File: config.mk
export PLATFORM = asap7
export DESIGN_NAME = branch_predictor_flat
export DESIGN_NICKNAME = d
export VERILOG_FILES = /design/src/rtl/branch_predictor_if.sv /design/src/rtl/branch_predictor.sv /design/src/flat_wrapper.sv
export SDC_FILE = /design/constraint.sdc
export NUM_CORES = 2
export LEC_CHECK = 0
export ABC_AREA = 1
export BUFFER_PORTS_ARGS = -buffer_cell BUFx2_ASAP7_75t_R
export CAP_MARGIN = 0
export CORE_UTILIZATION = 57
export CORNER = TC
export CTS_CLUSTER_SIZE = 14
export DETAILED_ROUTE_END_ITERATION = 8
export PLACE_DENSITY = 0.8
export RECOVER_POWER = 100
export SYNTH_ARGS = -nofsm -noshare
export SYNTH_HDL_FRONTEND = slang
export SYNTH_SLANG_ARGS = --single-unit
File: constraint.sdc
# times in ps, capacitances in fF
create_clock -name clk -period 370 [get_ports clk]
set_input_delay 18.5 -clock clk [delete_from_list [all_inputs] [get_ports clk]]
set_output_delay 18.5 -clock clk [all_outputs]
set_load 2 [all_outputs]
File: src/rtl/branch_predictor_if.sv
// Fetch-lookup and branch-resolve bundle between the pipeline and the branch predictor.
// Latency: none of its own; it only carries signals.
// Backpressure: none. The resolving stage presents each branch for exactly one cycle.
//
// Signals, as seen by the predictor (slave modport):
//   in : clear, pc_in, upd_valid, upd_pc, upd_taken, upd_target, upd_pred_taken, upd_pred_target
//   out: pred_taken, pred_target, mispredict, redirect_pc, stat_branches, stat_mispredicts
interface branch_predictor_if #(
    parameter int XLEN = 32
);
    logic            clear;
    logic [XLEN-1:0] pc_in;
    logic            pred_taken;
    logic [XLEN-1:0] pred_target;
    logic            upd_valid;
    logic [XLEN-1:0] upd_pc;
    logic            upd_taken;
    logic [XLEN-1:0] upd_target;
    logic            upd_pred_taken;
    logic [XLEN-1:0] upd_pred_target;
    logic            mispredict;
    logic [XLEN-1:0] redirect_pc;
    logic [31:0]     stat_branches;
    logic [31:0]     stat_mispredicts;

    // Pipeline side: it drives lookups and resolved branches.
    modport master (
        output clear, pc_in, upd_valid, upd_pc, upd_taken, upd_target,
               upd_pred_taken, upd_pred_target,
        input  pred_taken, pred_target, mispredict, redirect_pc,
               stat_branches, stat_mispredicts
    );

    // Predictor side.
    modport slave (
        input  clear, pc_in, upd_valid, upd_pc, upd_taken, upd_target,
               upd_pred_taken, upd_pred_target,
        output pred_taken, pred_target, mispredict, redirect_pc,
               stat_branches, stat_mispredicts
    );
endinterface

File: src/rtl/branch_predictor.sv
// Dynamic branch predictor: a direct-mapped BTB with a saturating direction counter per entry.
// Latency: lookup and mispredict/redirect are combinational; a table update is visible the cycle after it is presented.
// Backpressure: none. Each resolved branch is accepted in its single upd_valid cycle.
//
// Ports: clk (all state on the rising edge); reset (asynchronous, active low);
//        bp (branch_predictor_if.slave): fetch lookup, branch resolution, mispredict redirect, statistics.
// Optional feature: define BP_STATS_EN to build the saturating stat_branches and stat_mispredicts counters.
//                   Without it, both outputs are tied to zero.
module branch_predictor #(
    parameter int XLEN         = 32,
    parameter int ENTRIES      = 16,
    parameter int COUNTER_BITS = 2,
    parameter int TAG_BITS     = 8
) (
    input  logic               clk,
    input  logic               reset,
    branch_predictor_if.slave  bp
);
    localparam int IDX = $clog2(ENTRIES);

    typedef logic [IDX-1:0]          idx_t;
    typedef logic [TAG_BITS-1:0]     tag_t;
    typedef logic [COUNTER_BITS-1:0] ctr_t;
    typedef logic [XLEN-1:0]         addr_t;

    // Weakly not-taken is MSB 0 with the rest 1. Weakly taken is MSB 1 with the rest 0.
    localparam ctr_t CTR_WNT = ctr_t'((1 << (COUNTER_BITS - 1)) - 1);
    localparam ctr_t CTR_WT  = ctr_t'(1 << (COUNTER_BITS - 1));
    localparam ctr_t CTR_MAX = {COUNTER_BITS{1'b1}};

    // Packed tables, so that reset and clear each write the whole array in a single assignment.
    logic [ENTRIES-1:0]                 valid_q;
    logic [ENTRIES-1:0][TAG_BITS-1:0]   tag_q;
    logic [ENTRIES-1:0][XLEN-1:0]       tgt_q;
    logic [ENTRIES-1:0][COUNTER_BITS-1:0] ctr_q;

    // ---------------- Lookup (reads the registered table, with no bypass) ----------------
    idx_t lk_idx;
    tag_t lk_tag;
    logic lk_hit;

    assign lk_idx = bp.pc_in[IDX+1:2];
    assign lk_tag = bp.pc_in[IDX+TAG_BITS+1:IDX+2];
    assign lk_hit = valid_q[lk_idx] && (tag_q[lk_idx] == lk_tag);

    assign bp.pred_taken  = lk_hit && ctr_q[lk_idx][COUNTER_BITS-1];
    assign bp.pred_target = bp.pred_taken ? tgt_q[lk_idx] : bp.pc_in + addr_t'(4);

    // ---------------- Resolve: mispredict and redirect ----------------
    assign bp.mispredict  = bp.upd_valid &&
                            ((bp.upd_pred_taken != bp.upd_taken) ||
                             (bp.upd_taken && (bp.upd_pred_target != bp.upd_target)));
    assign bp.redirect_pc = bp.upd_taken ? bp.upd_target : bp.upd_pc + addr_t'(4);

    // ---------------- Update: next state of the one indexed entry ----------------
    idx_t  up_idx;
    tag_t  up_tag;
    logic  up_hit;
    logic  wr_en;
    tag_t  tag_d;
    addr_t tgt_d;
    ctr_t  ctr_d;

    assign up_idx = bp.upd_pc[IDX+1:2];
    assign up_tag = bp.upd_pc[IDX+TAG_BITS+1:IDX+2];
    assign up_hit = valid_q[up_idx] && (tag_q[up_idx] == up_tag);

    always_comb begin
        wr_en = 1'b0;
        tag_d = tag_q[up_idx];
        tgt_d = tgt_q[up_idx];
        ctr_d = ctr_q[up_idx];
        if (bp.upd_valid) begin
            if (up_hit) begin
                wr_en = 1'b1;
                if (bp.upd_taken) begin
                    ctr_d = (ctr_q[up_idx] == CTR_MAX) ? CTR_MAX : ctr_q[up_idx] + ctr_t'(1);
                    tgt_d = bp.upd_target;
                end else begin
                    ctr_d = (ctr_q[up_idx] == '0) ? '0 : ctr_q[up_idx] - ctr_t'(1);
                end
            end else if (bp.upd_taken) begin
                // Allocate only on a taken branch. A not-taken miss leaves any occupant of the slot in place.
                wr_en = 1'b1;
                tag_d = up_tag;
                tgt_d = bp.upd_target;
                ctr_d = CTR_WT;
            end
        end
    end

    always_ff @(posedge clk or negedge reset) begin
        if (!reset) begin
            valid_q <= '0;
            tag_q   <= '0;
            tgt_q   <= '0;
            ctr_q   <= {ENTRIES{CTR_WNT}};
        end else if (bp.clear) begin
            // clear takes priority over an update in the same cycle. Tags and targets go stale but are unreachable.
            valid_q <= '0;
            ctr_q   <= {ENTRIES{CTR_WNT}};
        end else if (wr_en) begin
            valid_q[up_idx] <= 1'b1;
            tag_q[up_idx]   <= tag_d;
            tgt_q[up_idx]   <= tgt_d;
            ctr_q[up_idx]   <= ctr_d;
        end
    end

    // ---------------- Statistics ----------------
`ifdef BP_STATS_EN
    logic [31:0] stat_br_q, stat_br_d;
    logic [31:0] stat_mp_q, stat_mp_d;

    // Both counters saturate at all-ones rather than wrapping.
    always_comb begin
        stat_br_d = stat_br_q;
        stat_mp_d = stat_mp_q;
        if (bp.upd_valid && (stat_br_q != 32'hFFFF_FFFF)) stat_br_d = stat_br_q + 32'd1;
        if (bp.mispredict && (stat_mp_q != 32'hFFFF_FFFF)) stat_mp_d = stat_mp_q + 32'd1;
    end

    // Only reset clears the counters. clear leaves them untouched.
    always_ff @(posedge clk or negedge reset) begin
        if (!reset) begin
            stat_br_q <= '0;
            stat_mp_q <= '0;
        end else begin
            stat_br_q <= stat_br_d;
            stat_mp_q <= stat_mp_d;
        end
    end

    assign bp.stat_branches    = stat_br_q;
    assign bp.stat_mispredicts = stat_mp_q;
`else
    assign bp.stat_branches    = '0;
    assign bp.stat_mispredicts = '0;
`endif
endmodule
File: src/flat_wrapper.sv
// flat-port wrapper written by rule: the top's interface ports become plain ports
module branch_predictor_flat 
#(
    parameter int XLEN         = 32,
    parameter int ENTRIES      = 16,
    parameter int COUNTER_BITS = 2,
    parameter int TAG_BITS     = 8
)
  (clk, reset, bp_clear, bp_pc_in, bp_upd_valid, bp_upd_pc, bp_upd_taken, bp_upd_target, bp_upd_pred_taken, bp_upd_pred_target, bp_pred_taken, bp_pred_target, bp_mispredict, bp_redirect_pc, bp_stat_branches, bp_stat_mispredicts);
  branch_predictor_if #(.XLEN(XLEN)) bp_i ();
  input  logic clk;
  input  logic reset;
  input wire logic [$bits(bp_i.clear)-1:0] bp_clear;
  input wire logic [$bits(bp_i.pc_in)-1:0] bp_pc_in;
  input wire logic [$bits(bp_i.upd_valid)-1:0] bp_upd_valid;
  input wire logic [$bits(bp_i.upd_pc)-1:0] bp_upd_pc;
  input wire logic [$bits(bp_i.upd_taken)-1:0] bp_upd_taken;
  input wire logic [$bits(bp_i.upd_target)-1:0] bp_upd_target;
  input wire logic [$bits(bp_i.upd_pred_taken)-1:0] bp_upd_pred_taken;
  input wire logic [$bits(bp_i.upd_pred_target)-1:0] bp_upd_pred_target;
  output wire logic [$bits(bp_i.pred_taken)-1:0] bp_pred_taken;
  output wire logic [$bits(bp_i.pred_target)-1:0] bp_pred_target;
  output wire logic [$bits(bp_i.mispredict)-1:0] bp_mispredict;
  output wire logic [$bits(bp_i.redirect_pc)-1:0] bp_redirect_pc;
  output wire logic [$bits(bp_i.stat_branches)-1:0] bp_stat_branches;
  output wire logic [$bits(bp_i.stat_mispredicts)-1:0] bp_stat_mispredicts;
  assign bp_i.clear = bp_clear;
  assign bp_i.pc_in = bp_pc_in;
  assign bp_i.upd_valid = bp_upd_valid;
  assign bp_i.upd_pc = bp_upd_pc;
  assign bp_i.upd_taken = bp_upd_taken;
  assign bp_i.upd_target = bp_upd_target;
  assign bp_i.upd_pred_taken = bp_upd_pred_taken;
  assign bp_i.upd_pred_target = bp_upd_pred_target;
  assign bp_pred_taken = bp_i.pred_taken;
  assign bp_pred_target = bp_i.pred_target;
  assign bp_mispredict = bp_i.mispredict;
  assign bp_redirect_pc = bp_i.redirect_pc;
  assign bp_stat_branches = bp_i.stat_branches;
  assign bp_stat_mispredicts = bp_i.stat_mispredicts;
  branch_predictor #(.XLEN(XLEN), .ENTRIES(ENTRIES), .COUNTER_BITS(COUNTER_BITS), .TAG_BITS(TAG_BITS)) u_core (.clk(clk), .reset(reset), .bp(bp_i));
endmodule
# Word level (Yosys, flattened, before mapping)
# Index checks and enable logic that the tools add are counted.
# word_totals
ff_bits	688
in_bits	134
word_cells	120
out_inout_bits	130
# op_classes
addsub	4
n_reduce_logical	10
bitwise_logic	2
eq_ne	5
mux	47
magnitude_cmp	3
# ops
op	n
512-bit bitwise mux	1
32-bit two-way mux	9
32-bit binary-select mux with 4-bit select	2
128-bit bitwise mux	1
32-bit demux with 4-bit select	1
32-bit by 3-bit adder with 32-bit output (second input constant)	2
8-bit binary-select mux with 4-bit select	2
8-bit two-way mux	6
32-bit bitwise mux	1
8-bit demux with 4-bit select	1
16-bit two-way mux	2
32-bit inequality test	1
2-bit two-way mux	9
2-bit binary-select mux with 4-bit select	2
8-bit == test	2
16-bit bitwise OR	1
4-bit by 5-bit < comparator with 1-bit output (second input constant)	2
1-bit binary-select mux with 4-bit select	2
2-bit demux with 4-bit select	1
1-bit logical AND	6
1-bit two-way mux	6
1-bit demux with 4-bit select	1
4-bit by 1-bit >= comparator with 1-bit output (second input constant)	1
2-bit by 1-bit adder with 2-bit output (second input constant)	1
other kinds (8)	8

# Longest topological paths before layout
# depth
ltp_word	10
mapped_depth	20
mapped_depth_nobuf	16

# Least setup slack after synthesis
# Ideal clock, no wire load.
# synth_timing
path_type	reg2reg
startpoint	register u_core.tag_q[20] (netlist bit)
endpoint	register u_core.tag_q[104] (netlist bit)
setup_ps	28.6
period_less_slack_ps	386.9
required_ps	341.4
setup_slack_ps	-16.9
stages_incl_launch_ff	16
t_arrival_ps	358.3
n_path_buf	3
cell_sequence	DFFASRHQNx1 > NOR2x1 > OAI21x1 > AOI21x1 > NOR2x1 > NAND2x1 > XNOR2x2 > NAND2x1 > NOR2x1 > INVx1 > OAI21x1 > BUFx6f > AND2x4 > BUFx12f > BUFx3 > OAI21x1
# synth_via
elab_chain_cells	7
elab_cells_between_ends	10
classes_between	1 x eq/ne; 7 x mux; 2 x reduce/logical
# synth_rtl
element	line	rtl
start: declaration	branch_predictor.sv:33	logic [ENTRIES-1:0][TAG_BITS-1:0] tag_q;
start signal: indexed assignment	branch_predictor.sv:104	tag_q[up_idx] <= tag_d;
8-bit binary-select mux with 4-bit select (*)	branch_predictor.sv:66	assign up_hit = valid_q[up_idx] && (tag_q[up_idx] == up_tag);
8-bit two-way mux (implied by the code) (*)	branch_predictor.sv:66	
8-bit == test (*)	branch_predictor.sv:66	
1-bit logical AND (*)	branch_predictor.sv:66	
8-bit two-way mux / 1-bit two-way mux (equally long branches)	branch_predictor.sv:74	if (up_hit) begin
8-bit two-way mux / 1-bit two-way mux (equally long branches)	branch_predictor.sv:73	if (bp.upd_valid) begin
128-bit bitwise mux / 2-bit AND reduction (equally long branches)	-	
# Mark *: on every way between the ends. The rest lies on a longest branch, timed or not. The select of a mux whose other input is x is not followed.
# A chain may end at the register's enable or synchronous reset.

# Worst setup path in the final report
# layout_timing
startpoint	register u_core.tag_q[107] (netlist bit)
endpoint	output bp_pred_target[6]
# layout_via
elab_chain_cells	6
# layout_rtl
element	line	rtl
8-bit binary-select mux with 4-bit select	branch_predictor.sv:44	assign lk_hit = valid_q[lk_idx] && (tag_q[lk_idx] == lk_tag);
8-bit two-way mux (implied by the code)	branch_predictor.sv:44	
8-bit == test	branch_predictor.sv:44	
1-bit logical AND	branch_predictor.sv:44	
1-bit logical AND	branch_predictor.sv:46	assign bp.pred_taken = lk_hit && ctr_q[lk_idx][COUNTER_BITS-1];
32-bit two-way mux	branch_predictor.sv:47	assign bp.pred_target = bp.pred_taken ? tgt_q[lk_idx] : bp.pc_in + addr_t'(4);
end: declaration	flat_wrapper.sv:22	output wire logic [$bits(bp_i.pred_target)-1:0] bp_pred_target;
# Every way passes these cells. The select of a mux whose other input is x is not followed.

==> run_results.csv <==
group,metric,value,unit
power,ir_drop,0.00484,V
sta,holdWs,0.678,ps
yosys,yosysTopAreaCell,"DFFASRHQNx1",
sta,clock-skew-final,11.9,ps
grt,grt_max_degree,99,
sta,finalSetupViolCount,837,
worst_setup_path,critPathMaxFanout,7,
floorplan,die_h,37.9,um
yosys,ys_seq_area_frac,0.356,
grt,grt_pass1_wl,33500,um
layout,fin_util,0.707,
floorplan,rows,132,
drt,drt-pass1-iter-count,6,
sta,drv_slew,194,
sta,timing.max_slew.rel_slack,-0.670,
layout,nFillCells,5390,
power,p_per_area,7960,nW/um2
worst_setup_path,worstPathRequired,352,ps
yosys,postSynthCellCount,5524,
yosys,synth_area_per_cell,0.133,um2
drt,via_count,61800,
worst_hold_path,min_delay_worst_endpoint,"u_core.tgt_q[105]$_DFFE_PN0P_",
yosys,synth_cell_types,44,
worst_setup_path,crit_path_cell_trace,"BUFx3 -> AOI21x1 -> INVx1 -> AO21x1 -> OAI21x1 -> OA21x2 -> OAI21x1 -> AOI21x1 -> NOR3x1 -> NAND3x2 -> BUFx12f -> NOR3x2 -> NOR2x1 -> BUFx3",
worst_setup_path,r2r_end,"u_core.tgt_q[60]$_DFFE_PN0P_",
floorplan,initial_core_util,0.574,
sta,worstMarginPinSlew,534,ps
drt,drt-initial-drc-count,1526,
worst_setup_path,endpoint_kind,"output pin",
yosys,yosysTopAreaCellShare,0.356,
worst_setup_path,cp_top_family,"compound AO/OA/AOI/OAI gates",
placed_design,io_buffers,199,
sta,hold_violations,0,
worst_setup_path,cp.arrival,498,ps
worst_hold_path,min-delay-start,"bp_upd_target[9]",
sta,clock.fmax,1930,MHz
drt,wl,24500,um
placed_design,place_inst,6905,
layout,regArea,261,um2
clock_tree,cts_buffers,55,
flow_run,cap_violations,0,
sta,fin_ws,-147,ps
yosys,yosys_warnings,1,
layout,area_growth,23.1,%
layout,stdcell_area,902,um2
clock_tree,cts_tree,"built",
layout,fin_cells,7213,
sta,rsz0062_at_grt,"true",
worst_setup_path,worst-path-buf-inv,4,
drt,route.detailed.drc,0,
clock_tree,clk_latency,114,ps
yosys,syn_area,733,um2
sta,finalCritPeriodShare,1.40,
layout,antenna_cells,0,
worst_hold_path,hold_depth,6,
floorplan,core_area,1280,um2
floorplan,top_level_ports,264,
clock_tree,clock-root-buffer,"BUFx8",
drt,ant_nets,0,
floorplan,die_area,1430,um2
yosys,ys.flop_type,"DFFASRHQNx1",
sta,fin_crit,517,ps
grt,first_global_vias,53400,
drt,wl_per_cell,3.40,um
grt,grtUsageTotal,0.192,
placed_design,globalplace.congestion,0.634,
grt,grt_overflow,0,
clock_tree,cts_max_level,2,
power,p_leak,778,nW
worst_setup_path,crit_type,"flop to output pin",
yosys,synthTopCellsByArea,"DFFASRHQNx1 (36%), OAI21x1 (12%), NAND2x1 (8.7%), NOR2x1 (5.0%), OA21x2 (4.8%)",
floorplan,die_w,37.9,um
drt,viasPerCell,8.57,
yosys,ys_seq_elements,688,
layout,layout-drive-gt1-share,0.313,
worst_setup_path,startpoint_type,"flop",
placed_design,hpwl,15000,um
worst_setup_path,r2r_start,"u_core.tag_q[44]$_DFFE_PN0P_",
placed_design,dp_slack,-118,ps
layout,final_nets,7015,
layout,multi_input_area,415,um2
worst_setup_path,worst_path_largest_cell_delay,62,ps
clock_tree,clkTransAtPathRegs,14,ps
yosys,synthArstFlopShare,1.00,
clock_tree,clock-sinks,688,
outcome,status,"finished, violations left",
outcome,violations,"max-slew violations, negative setup slack",
worst_setup_path,r2r.worst_path.cells,18,
worst_setup_path,reg2reg_slack,-101,ps
worst_hold_path,hp-class,"input pin to flop",
placed_design,dpl-instance-area,815,um2
worst_setup_path,cpMaxStageDelayCell,"DFFASRHQNx1",
clock_tree,clockBufferDepth,3,
==> power breakdown <==
| group | internal, mW | leakage (nW) | switching, mW | total [mW] |
|---|---|---|---|---|
| Clock | 0.982 | 27.6 | 0.856 | 1.84 |
| Sequential | 2.56 | 129 | 0.343 | 2.91 |
| Combinational | 1.02 | 621 | 1.41 | 2.43 |
==> cells by family after synthesis <==
family	synth area share
compound gates	0.325
simple gates	0.190
buf+inv	0.112
flops	0.356
xor+xnor	0.0173
other cells	0.000119
==> synth_stat cells, drive strengths merged, types with 9 or more instances <==
cell type / count
NOR3: 50
XOR2: 35
AOI21: 258
OAI22: 13
NAND2: 764
AND4: 18
NOR2: 423
INV: 719
OAI21: 776
OR3: 30
AO21: 118
AND3: 61
AOI221: 41
NAND3: 22
AO221: 149
AND2: 103
AND5: 10
XNOR2: 44
OA211: 35
DFFASRHQN: 688
OA22: 15
AOI22: 42
AOI211: 9
BUF: 548
OA21: 345
AO22: 198
==> repair_timing <==
| action | CTS | global route |
|---|---|---|
| pin swaps | 80 | 115 |
| hold buffers | 35 | 0 |
| setup buffers | 70 | 51 |
| cloned | 74 | 37 |
| setup endpoints to repair | 742 | 727 |
| endpoints found under the hold margin | 653 | 0 |
==> metrics by stage <==
step | setup TNS (ps) | power (mW)
2_1_floorplan | -3455 | 4.58
3_3_place_gp | -64774 | 5.13
3_5_place_dp | -66779 | 5.17
4_1_cts | -55559 | 7.04
5_1_grt | -61031 | 7.33
6_report | -60127 | 7.18
==> layout by cell type, fill, tap and decap left out, drive strengths merged, types with 61 or more instances in the layout <==
cell,count
NOR2,423
BUF,1139
AND3,61
DFFASRHQN,688
AND2,117
TIEHI,688
OA21,345
INV,719
TIELO,64
AO22,198
AOI21,258
AO221,149
OAI21,776
NAND2,764
AO21,118
==> registers in the layout, summed over array words and instances, names as in the netlist <==
name / cells
u_core.tgt_q: 512
u_core.valid_q: 16
u_core.tag_q: 128
u_core.ctr_q: 32
==> metal layers <==
metal | vias up | routed length (um) | GRT usage
M4 | 1276 | 5100 | 0.0778
M5 | 58 | 1830 | 0.0816
M1 | 20200 | - | -
M2 | 32700 | 5960 | 0.409
M7 | - | 22 | 0
M3 | 7621 | 11600 | 0.380
M6 | 7 | 51 | 0
==> how the worst max path moves through the flow <==
stage	startpoint	slack, ps	depth (start not counted)	endpoint
after floorplan	bp_upd_pc[2]	-10	19	u_core.tag_q[104]$_DFFE_PN0P_
after global placement	bp_upd_pc[2]	-103	16	u_core.tag_q[70]$_DFFE_PN0P_
after detailed placement	bp_upd_pc[2]	-118	16	u_core.tgt_q[280]$_DFFE_PN0P_
after CTS	u_core.tag_q[95]$_DFFE_PN0P_	-142	13	bp_pred_target[2]
after global routing	u_core.tag_q[6]$_DFFE_PN0P_	-157	16	bp_pred_target[14]
final	u_core.tag_q[107]$_DFFE_PN0P_	-147	14	bp_pred_target[6]
==> cell type report <==
type | count | area share
clock inverters | 3 | 0.00123
tie cells | 752 | 0.0365
clock buffers | 55 | 0.0188
inverters | 719 | 0.0354
multi-input cells | 3581 | 0.460
well taps | 331 | 0.0107
flip-flops and latches | 688 | 0.289
repair buffers | 1084 | 0.148
==> worst min-delay path, cell delays in order <==
cell and delay (ps):
BUFx2 21, NOR2x1 23, AOI21x1 17, BUFx3 27
NAND2x2 12, OAI21x1 7
No activity file was read; power rests on OpenSTA's default activity.
